$ cat config.mk
export PLATFORM = asap7
export DESIGN_NAME = snap_intr_ctrl
export DESIGN_NICKNAME = d
export VERILOG_FILES = /design/src/rtl/snap_intr_pkg.sv /design/src/rtl/sat_counter.sv /design/src/rtl/snap_intr_ctrl.sv
export SDC_FILE = /design/constraint.sdc
export NUM_CORES = 1
export LEC_CHECK = 0
export ABC_CLOCK_PERIOD_IN_PS = 390
export BUFFER_PORTS_ARGS = -buffer_cell BUFx2_ASAP7_75t_R
export CORE_AREA = 3 3 14.3 14.5
export CORNER = TC
export DETAILED_ROUTE_END_ITERATION = 8
export DIE_AREA = 0 0 17.3 17.5
export HOLD_SLACK_MARGIN = 10.0
export PLACE_DENSITY = 0.67
export SLEW_MARGIN = 30
export SYNTH_ARGS = -nofsm -noshare
export SYNTH_HDL_FRONTEND = slang
export SYNTH_SLANG_ARGS = --single-unit
$ cat constraint.sdc
# times in ps, capacitances in fF
create_clock -name ap_clk -period 390 [get_ports ap_clk]
set_input_delay 39 -clock ap_clk [delete_from_list [all_inputs] [get_ports ap_clk]]
set_output_delay 39 -clock ap_clk [all_outputs]
set_load 1 [all_outputs]
$ cat src/rtl/snap_intr_pkg.sv
// Shared types and default widths for the SNAP interrupt bridge.
package snap_intr_pkg;

    localparam int DEF_INT_BITS     = 3;
    localparam int DEF_CONTEXT_BITS = 8;
    localparam int DEF_TMO_WIDTH    = 16;
    localparam int DEF_CNT_WIDTH    = 16;

    typedef enum logic [1:0] {
        IDLE     = 2'd0,
        REQ      = 2'd1,
        RETRY    = 2'd2,
        WAIT_CLR = 2'd3
    } state_t;

endpackage

$ cat src/rtl/sat_counter.sv
// Event counter that sticks at all-ones instead of wrapping.
module sat_counter #(
    parameter int WIDTH = 16
) (
    input  logic             clk,
    input  logic             rst,
    input  logic             inc,
    output logic [WIDTH-1:0] count
);

    always_ff @(posedge clk or posedge rst) begin
        if (rst) begin
            count <= '0;
        end else if (inc && (count != {WIDTH{1'b1}})) begin
            count <= count + WIDTH'(1);
        end
    end

endmodule

$ cat src/rtl/snap_intr_ctrl.sv
// Bridges the level NVDLA interrupt onto the SNAP request/ack handshake,
// re-issuing the request when the host leaves it unacknowledged too long.
//
// state    | meaning
// IDLE     | no request; launch when intr_pending & int_enable
// REQ      | interrupt high, ack timer running
// RETRY    | one-cycle gap before re-issuing an unacked request
// WAIT_CLR | acked; wait for the NVDLA line to drop
module snap_intr_ctrl
    import snap_intr_pkg::*;
#(
    parameter int          INT_BITS     = DEF_INT_BITS,
    parameter int          CONTEXT_BITS = DEF_CONTEXT_BITS,
    parameter int unsigned SRC_ID       = 0,
    parameter int          TMO_WIDTH    = DEF_TMO_WIDTH,
    parameter int          CNT_WIDTH    = DEF_CNT_WIDTH
) (
    input  logic                    ap_clk,
    input  logic                    ap_rst,
    input  logic                    dla_intr_i,
    input  logic                    int_enable,
    input  logic [CONTEXT_BITS-1:0] ctx_i,
    input  logic [TMO_WIDTH-1:0]    timeout_cycles,
    input  logic                    clear_err,
    output logic                    interrupt,
    output logic [INT_BITS-2:0]     interrupt_src,
    output logic [CONTEXT_BITS-1:0] interrupt_ctx,
    input  logic                    interrupt_ack,
    output logic                    intr_pending,
    output logic                    timeout_err,
    output logic [CNT_WIDTH-1:0]    intr_count,
    output logic [CNT_WIDTH-1:0]    retry_count
);

    state_t               state;
    state_t               state_nxt;
    logic [TMO_WIDTH-1:0] timer;
    logic                 timer_clr;
    logic                 launch;
    logic                 ack_hit;
    logic                 tmo_hit;

    assign interrupt_src = SRC_ID[INT_BITS-2:0];

    // Ack is tested before expiry so a same-cycle ack suppresses the retry.
    always_comb begin
        state_nxt = state;
        timer_clr = 1'b0;
        launch    = 1'b0;
        ack_hit   = 1'b0;
        tmo_hit   = 1'b0;
        case (state)
            IDLE: begin
                if (intr_pending && int_enable) begin
                    state_nxt = REQ;
                    timer_clr = 1'b1;
                    launch    = 1'b1;
                end
            end
            REQ: begin
                if (interrupt_ack) begin
                    state_nxt = WAIT_CLR;
                    ack_hit   = 1'b1;
                end else if ((timeout_cycles != '0) &&
                             (timer == timeout_cycles - TMO_WIDTH'(1))) begin
                    state_nxt = RETRY;
                    tmo_hit   = 1'b1;
                end
            end
            RETRY: begin
                state_nxt = REQ;
                timer_clr = 1'b1;
            end
            WAIT_CLR: begin
                if (!intr_pending) begin
                    state_nxt = IDLE;
                end
            end
            default: state_nxt = IDLE;
        endcase
    end

    always_ff @(posedge ap_clk or posedge ap_rst) begin
        if (ap_rst) begin
            state         <= IDLE;
            interrupt     <= 1'b0;
            intr_pending  <= 1'b0;
            timer         <= '0;
            interrupt_ctx <= '0;
            timeout_err   <= 1'b0;
        end else begin
            state        <= state_nxt;
            interrupt    <= (state_nxt == REQ);
            intr_pending <= dla_intr_i;
            if (timer_clr) begin
                timer <= '0;
            end else if (state == REQ) begin
                timer <= timer + TMO_WIDTH'(1);
            end
            if (launch) begin
                interrupt_ctx <= ctx_i;
            end
            if (tmo_hit) begin
                timeout_err <= 1'b1;
            end else if (clear_err) begin
                timeout_err <= 1'b0;
            end
        end
    end

    sat_counter #(.WIDTH(CNT_WIDTH)) u_intr_cnt (
        .clk   (ap_clk),
        .rst   (ap_rst),
        .inc   (ack_hit),
        .count (intr_count)
    );

    sat_counter #(.WIDTH(CNT_WIDTH)) u_retry_cnt (
        .clk   (ap_clk),
        .rst   (ap_rst),
        .inc   (tmo_hit),
        .count (retry_count)
    );

endmodule

==> results.toml, run 1 <==
[floorplan]
fp.dieH_um = 17.5
die_w_um = 17.3
start_util = 0.449
fp.coreArea_um2 = 124
die_area_um2 = 303
ioPinCount = 75
num_rows = 41

[pwr]
internal_power_uw = 390
pwr-share-comb = 0.394
power.total_uw = 609
switching_share = 0.360
switching_power_uw = 219
p_leak_uw = 0.0540
ir_worst_vdd_mv = 6.02
p_seq_frac = 0.392
p_per_area_nw_per_um2 = 8750
pwr-share-clk = 0.214

[final_layout]
drive_gt1_frac = 0.371
nets = 597
diodes = 0
layout_common_cells = "BUFx2, INVx1, DFFASRHQNx1, TIEHIx1, XNOR2x2"
syn_to_final_growth_pct = 24.5
final_common_cell = "BUFx2"

[global_routing]
grt_pass1_vias = 4002
grt_start_max_net_pins = 42
grt_pass1_wl_um = 1950
grtUsageTotal = 0.0498
grt_overflow_total = 0

[outcome]
status = "completed"

[clock_network]
clk_latency_ps = 62
clk_pin_slew_ps = 21
cts.sinks = 61
root_buffer = "BUFx4"
cts_tree = "done"
h-tree-depth = 3
cts.path.max_buffers = 2
post-cts-setup-buffers = 0
numCtsBuffers = 9

[routing]
routedWlPerCell_um = 1.91
vias = 4084
wirelength_m2_um = 442
m4_length_um = 114
via_per_inst = 6.24
wl_m3_um = 597
detail-route-antenna-nets = 0
drtIter0Drc = 70
drc = 0
drt-total-wl_um = 1250
dr.pass1.iters = 4

[sta]
min_period_ps = 374
fin_setup_tns_ps = 0
finClkSkew_ps = 4.14
finalCritPeriodShare = 0.958
rsz0062_at_grt = "false"
max_slew_margin = 0.578
hold_viol = 0
worst_pin_slew_ps = 135
finalMaxSlewViolations = 0
clock.fmax_ghz = 2.68
finalSetupViolations = 0

[worst_setup_path]
cpMostUsedCell = "OR5x1"
start_kind = "flip-flop"
critPathTopFamily = "simple AND/OR/NAND/NOR gates"
cp_max_fo = 13
worst-setup-path-type = "reg -> reg"
worstPathRequired_ps = 435
worstPathBufferInverterCount = 0
critPathMaxStageDelay_ps = 64
crit_chain = "OR5x1 > OR5x1 > OR3x1 > OR3x2 > AND5x1 > AND3x1 > XNOR2x2"
cp-end-kind = "flip-flop"
crit_arrival_ps = 419
cp_slowest_cell = "DFFASRHQNx1"

[worst_hold_path]
hold_class = "in -> reg"

[placed_design]
globalplace.congestion = 0.518
numPortBuffers = 72
dp_hpwl_um = 1010

[synth]
synthArstFlopShare = 1.00
synthCells = 399
synth_cell_types = 37
avgSynthCellArea_um2 = 0.140
synthFlopType = "DFFASRHQNx1"
synth_warnings = 1
seq_area_frac_synth = 0.414
syn_area_um2 = 55.9
synth-seq-cells = 61

[run]
drv_cap = 0
## kinds of logic (layout without fill, tap and decap cells)
group / count (synthesis) / in the layout / synth area share
and+or+nand+nor: 147 / 147 / 0.253
buffers and inverters: 86 / 198 / 0.0822
DFF: 61 / 61 / 0.414
AOI/OAI and AO/OA: 59 / 59 / 0.121
xor gates and xnor gates: 44 / 44 / 0.128
other: 2 / 63 / 0.00157
## flip-flops by register name, indices dropped and copies added (netlist names)
name               cells
u_retry_cnt.count     16
intr_pending           1
u_intr_cnt.count      16
timer                 16
state                  2
interrupt              1
interrupt_ctx          8
timeout_err            1
## metal layers
layer	GRT usage	up-vias	part of all wire
M1	-	1592	-
M2	0.0986	2228	0.35
M3	0.0994	205	0.48
M6	0	0	0
M5	0.0258	0	0.074
M4	0.0198	59	0.091
M7	0	-	0
## power by group through the flow
stage	logic [uW]	clock network (uW)	registers (uW)
5_1_grt	255	139	242
3_5_place_dp	240	0	244
2_1_floorplan	182	0	241
6_report	240	130	239
3_3_place_gp	237	0	243
4_1_cts	243	132	240
## synth_stat cells, types with 2 or more instances
master,n,share of area
OAI21x1,14,0.029
BUFx2,7,0.0091
XNOR2x1,8,0.025
DFFASRHQNx1,61,0.41
XOR2x2,6,0.017
AND5x1,10,0.021
BUFx3,4,0.0063
OR4x1,9,0.016
XNOR2x2,30,0.086
AOI21x1,4,0.0084
NOR2x1,22,0.034
AND2x2,10,0.016
AND4x2,3,0.0063
AND3x1,19,0.030
OR5x1,7,0.015
OAI22x1,2,0.0052
NOR3x1,2,0.0057
OA31x2,2,0.0078
NAND2x1,20,0.031
BUFx5,2,0.0042
INVx1,70,0.055
OA21x2,13,0.024
AO21x1,14,0.022
OA211x2,6,0.013
OR2x2,9,0.014
OR3x1,25,0.039
BUFx6f,3,0.0078
AND4x1,8,0.015
## area by class of cell
| class | instances | area [um2] |
|---|---|---|
| clock inverters | 3 | 0.248 |
| repair buffers | 112 | 8.59 |
| clock buffers | 13 | 1.31 |
| fillers | 679 | 54.8 |
| inverters | 70 | 3.08 |
| tie cells | 63 | 2.76 |
| well taps | 82 | 2.39 |
| multi-input cells | 250 | 28.1 |
| flip-flops and latches | 61 | 23.1 |
## worst min-delay path: stages
cell and delay [ps]:
BUFx2 15, BUFx2 17, OA21x2 22
## per-stage QoR
stage	utilization	cells	hold slack [ps]	area, um2	setup WS [ps]
after global placement	0.538	623	44.5	66.9	5.93
after floorplan	-	460	28.6	58.5	13.1
final	0.560	654	14.6	69.6	16.5
after CTS	0.559	654	12.5	69.6	7.99
after detailed placement	0.538	623	44.7	66.9	3.31
after global routing	0.560	654	11.3	69.6	11.5
## path summary, 6_finish.rpt
| kind | start | to | slack (ps) | cells past startpoint |
|---|---|---|---|---|
| setup / recovery | u_retry_cnt.count[4]$_DFFE_PP0P_ | u_retry_cnt.count[8]$_DFFE_PP0P_ | 16 | 7 |
| hold / removal | ctx_i[2] | interrupt_ctx[2]$_DFFE_PP0P_ | 15 | 3 |
| setup reg to reg | u_retry_cnt.count[4]$_DFFE_PP0P_ | u_retry_cnt.count[8]$_DFFE_PP0P_ | 16 | 7 |
| hold reg to reg | timeout_err$_DFFE_PP0P_ | timeout_err$_DFFE_PP0P_ | 57 | 1 |
| max in group asynchronous | ap_rst | timer[15]$_DFFE_PP0P_ | 248 | 5 |
| min in group asynchronous | ap_rst | u_intr_cnt.count[1]$_DFFE_PP0P_ | 29 | 4 |
## what timing repair did
item | in CTS | in global routing
hold endpoints to repair | 30 | 0
endpoints found under the setup margin | 0 | 1
hold buffers | 15 | 0
resized for setup | 0 | 1
(Power assumes the default switching activity.)
==> run 2, diff against run 1 <==
Settings changed: ABC_CLOCK_PERIOD_IN_PS 390 to 350, PLACE_DENSITY 0.67 to 0.65.
Clock period 390 ps to 350 ps, I/O delays scaled along.
==> run 2 against run 1 <==
Against the previous run:
- routed wire length increased by 3.9%
- fmax increased by 8.5%
- clock skew decreased by 0.097 ps
- worst setup slack got worse by 11 ps
- critical path depth increased by 1
- cell count increased by 8.4%
- die area unchanged
- register-to-register slack got worse by 11 ps
- via count increased by 5.9%
==> results.toml, run 2 (synthesized netlist as in run 1, its figures left out) <==
[outcome]
status = "completed"

[global_routing]
grt_pass1_vias = 4038
grt_overflow_total = 0
grtUsageTotal = 0.0503
grt_start_max_net_pins = 34
grt_pass1_wl_um = 1970

[worst_setup_path]
cpMostUsedCell = "OR5x1"
critPathMaxStageDelay_ps = 63
crit_arrival_ps = 388
worstPathBufferInverterCount = 1
cp-end-kind = "flip-flop"
critPathTopFamily = "simple AND/OR/NAND/NOR gates"
cp_max_fo = 7
worst-setup-path-type = "reg -> reg"
start_kind = "flip-flop"
worstPathRequired_ps = 394
cp_slowest_cell = "DFFASRHQNx1"
crit_chain = "OR5x1 > OR5x1 > OR3x1 > OR3x2 > BUFx3 > AND4x1 > AND3x1 > XNOR2x1"

[floorplan]
fp.dieH_um = 17.5
die_w_um = 17.3
fp.coreArea_um2 = 124
ioPinCount = 75
start_util = 0.449
num_rows = 41
die_area_um2 = 303

[routing]
routedWlPerCell_um = 1.83
drc = 0
drtIter0Drc = 151
via_per_inst = 6.10
dr.pass1.iters = 4
vias = 4324
drt-total-wl_um = 1290
detail-route-antenna-nets = 0

[sta]
finalMaxSlewViolations = 0
clock.fmax_ghz = 2.91
worst_pin_slew_ps = 136
finClkSkew_ps = 4.05
finalCritPeriodShare = 0.983
rsz0062_at_grt = "true"
hold_ws_ps = 16.5
hold_viol = 0
fin_setup_tns_ps = 0
finalSetupViolations = 0
min_period_ps = 344
max_slew_margin = 0.575

[pwr]
ir_worst_vdd_mv = 7.35
p_per_area_nw_per_um2 = 9600
p_leak_uw = 0.0635

[final_layout]
layout_common_cells = "BUFx2, BUFx3, INVx1, DFFASRHQNx1, TIEHIx1"
syn_to_final_growth_pct = 35.2
finalInstanceArea_um2 = 75.6
diodes = 0
top_regs = "timer (16), u_intr_cnt.count (16), u_retry_cnt.count (16)"
nets = 653
final_common_cell = "BUFx2"
instances_no_fill = 709
drive_gt1_frac = 0.435
final_util = 0.608

[clock_network]
cts_tree = "done"
cts.path.max_buffers = 2
h-tree-depth = 3
clk_latency_ps = 62
clk_pin_slew_ps = 21
root_buffer = "BUFx4"
cts.sinks = 61
numCtsBuffers = 9

[placed_design]
place_inst = 667
place_area_um2 = 71.6
globalplace.congestion = 0.529
numPortBuffers = 72
dp_hpwl_um = 1030

[run]
drv_cap = 0

[worst_hold_path]
hold_class = "in -> async"
-- run 2: final cells by class --
| cell class | instances | area [um2] |
|---|---|---|
| well taps | 82 | 2.39 |
| clock inverters | 2 | 0.175 |
| tie cells | 63 | 2.76 |
| clock buffers | 13 | 1.57 |
| inverters | 70 | 3.08 |
| multi-input cells | 250 | 29.0 |
| repair buffers | 168 | 13.5 |
| fillers | 690 | 48.8 |
| flip-flops and latches | 61 | 23.1 |
-- run 2: power breakdown --
part / switching, uW / internal [uW] / total [uW]
registers: 30.9 / 227 / 258
logic: 143 / 164 / 306
clock network: 76.7 / 85.0 / 162
-- run 2: worst paths after layout --
check / end / slack, ps / from / depth (start not counted)
hold reg to reg: u_intr_cnt.count[15]$_DFFE_PP0P_ / 60 / u_intr_cnt.count[15]$_DFFE_PP0P_ / 1
max in group asynchronous: timer[5]$_DFFE_PP0P_ / 234 / ap_rst / 4
setup reg to reg: u_retry_cnt.count[7]$_DFFE_PP0P_ / 6 / u_retry_cnt.count[4]$_DFFE_PP0P_ / 8
min in group ap_clk: u_intr_cnt.count[15]$_DFFE_PP0P_ / 21 / interrupt_ack / 4
hold / removal: interrupt_ctx[4]$_DFFE_PP0P_ / 16 / ap_rst / 3
setup / recovery: u_retry_cnt.count[7]$_DFFE_PP0P_ / 6 / u_retry_cnt.count[4]$_DFFE_PP0P_ / 8
-- run 2: worst register-to-register path: cells and delay by family, from the launching register on --
| family | cells | stage delay [ps] |
|---|---|---|
| buffers and inverters | 1 | 27 |
| xor gates and xnor gates | 1 | 13 |
| and+or+nand+nor | 6 | 225 |
| DFF | 1 | 63 |
-- run 2: timing repair --
item,CTS,global route
setup buffers,2,2
hold endpoints to repair,38,2
resized for setup,1,2
endpoints found under the setup margin,7,6
pin swaps,1,2
hold buffers,21,2
-- run 2: metrics by stage --
stage               total power (uW)  setup slack, ps
CTS                              730             1.64
finish                           725             5.83
global placement                 563            -26.1
floorplan                        473            -10.2
global route                     755            -1.90
detailed placement               567            -31.2
-- run 2: metal layers --
| layer | track usage | up-vias | routed length (um) |
|---|---|---|---|
| M7 | 0 | - | 0 |
| M6 | 0 | 0 | 0 |
| M5 | 0.0283 | 8 | 99 |
| M4 | 0.0188 | 71 | 102 |
| M3 | 0.0963 | 195 | 611 |
| M2 | 0.103 | 2348 | 479 |
| M1 | - | 1702 | - |
==> run 3, diff against run 2 <==
Settings changed: ABC_CLOCK_PERIOD_IN_PS 350 to 383.
Clock period 350 ps to 383 ps, I/O delays scaled along.
==> run 3 against run 2 <==
Against the previous run:
- clock skew is 0.49 ps lower
- non-clock buffer count is 49 lower
- global-route usage is 0.081 points lower
- sequential power is 6% lower
- count of clock-buffer cells in the layout stayed put
- total power is 11% lower
- die area stayed put
- via count is 3.6% lower
- critical path type unchanged
- critical endpoint is now u_retry_cnt.count[8]$_DFFE_PP0P_
- largest power group unchanged
==> results.toml, run 3 (synthesized netlist as in run 1, its figures left out) <==
[outcome]
status = "completed"

[clock_network]
numCtsBuffers = 9
clk_latency_ps = 62
clk_pin_slew_ps = 21
root_buffer = "BUFx4"
cts_tree = "done"
h-tree-depth = 3
cts.sinks = 61
cts.path.max_buffers = 2

[final_layout]
syn_to_final_growth_pct = 26.1
drive_gt1_frac = 0.377
top_regs = "timer (16), u_intr_cnt.count (16), u_retry_cnt.count (16)"
layout_common_cells = "BUFx2, INVx1, DFFASRHQNx1, TIEHIx1, BUFx3"
final_common_cell = "BUFx2"
diodes = 0
nets = 605

[routing]
drtIter0Drc = 120
detail-route-antenna-nets = 0
routedWlPerCell_um = 1.89
wirelength_m2_um = 452
vias = 4167
drt-total-wl_um = 1250
wl_m3_um = 572
drc = 0
dr.pass1.iters = 4
via_per_inst = 6.30
m4_length_um = 120

[global_routing]
grt_overflow_total = 0
grtUsageTotal = 0.0495
grt_start_max_net_pins = 62
grt_pass1_wl_um = 1920
grt_pass1_vias = 3876

[floorplan]
ioPinCount = 75
die_w_um = 17.3
die_area_um2 = 303
start_util = 0.449
fp.coreArea_um2 = 124
num_rows = 41
fp.dieH_um = 17.5

[worst_setup_path]
cp-end-kind = "flip-flop"
worstPathRequired_ps = 428
cp_max_fo = 7
worst-setup-path-type = "reg -> reg"
crit_arrival_ps = 415
start_kind = "flip-flop"

[run]
drv_cap = 0

[sta]
max_slew_margin = 0.409
clock.fmax_ghz = 2.71
fin_setup_tns_ps = 0
min_period_ps = 369
finalMaxSlewViolations = 0
finalCritPeriodShare = 0.964
finalSetupViolations = 0
hold_viol = 0
finClkSkew_ps = 3.55
worst_pin_slew_ps = 189
rsz0062_at_grt = "false"

[pwr]
p_per_area_nw_per_um2 = 9140
ir_worst_vdd_mv = 6.67
p_leak_uw = 0.0553
power.total_uw = 644

[placed_design]
numPortBuffers = 72
globalplace.congestion = 0.524
dp_hpwl_um = 983

[worst_hold_path]
hold_class = "in -> reg"
## run 3: repair_timing
| action | in CTS | in global routing |
|---|---|---|
| endpoints found under the hold margin | 10 | 2 |
| pin swaps | 0 | 1 |
| setup buffers | 0 | 1 |
| gates cloned | 0 | 1 |
| gates resized for setup | 1 | 0 |
| hold buffers | 13 | 2 |
| setup endpoints to repair | 1 | 1 |
## run 3: worst max-delay path, cell delays in order, from the launching register on
cell and delay [ps]:
DFFASRHQNx1 69, OR5x1 55, OR5x1 55, OR3x1 44, OR3x2 49, AND5x1 31, AND3x1 18, XNOR2x2 28
## run 3: through the flow
| step | hold WS (ps) | util | instances | instance area (um2) | setup WS [ps] |
|---|---|---|---|---|---|
| after detailed placement | 44.1 | 0.542 | 629 | 67.4 | -9.50 |
| after CTS | 12.5 | 0.564 | 657 | 70.2 | 6.89 |
| after floorplan | 27.9 | - | 460 | 58.5 | 6.77 |
| after global routing | 10.0 | 0.567 | 661 | 70.5 | 4.96 |
| final | 14.2 | 0.567 | 661 | 70.5 | 13.6 |
| after global placement | 44.0 | 0.542 | 629 | 67.4 | -7.89 |
## run 3: final timing paths
check,startpoint,to,slack [ps],cells after the start
hold reg to reg,timeout_err$_DFFE_PP0P_,timeout_err$_DFFE_PP0P_,58,1
max in group asynchronous,ap_rst,timer[12]$_DFFE_PP0P_,310,3
min in group asynchronous,ap_rst,interrupt_ctx[5]$_DFFE_PP0P_,25,3
hold / removal,ctx_i[2],interrupt_ctx[2]$_DFFE_PP0P_,14,3
setup / recovery,u_retry_cnt.count[4]$_DFFE_PP0P_,u_retry_cnt.count[8]$_DFFE_PP0P_,14,7
setup reg to reg,u_retry_cnt.count[4]$_DFFE_PP0P_,u_retry_cnt.count[8]$_DFFE_PP0P_,14,7
## run 3: per-layer routing
metal,vias up,share of wire,track usage
M1,1609,-,-
M2,2265,0.36,0.103
M3,234,0.46,0.0925
M4,59,0.096,0.0198
M5,0,0.085,0.0276
M6,0,0,0
M7,-,0,0
## run 3: report_power, final
group / internal [uW] / total, uW / switching (uW)
registers: 207 / 242 / 34.7
logic: 131 / 250 / 119
clock network: 81.4 / 152 / 70.4
total: 420 / 644 / 224
## run 3: layout make-up
class / count / area [um2]
fill: 695 / 53.9
multi-input combinational: 251 / 28.2
sequential: 61 / 23.1
timing repair buffer: 119 / 9.14
inverter: 70 / 3.08
tie: 63 / 2.76
tap: 82 / 2.39
clock buffer: 13 / 1.65
clock inverter: 2 / 0.175
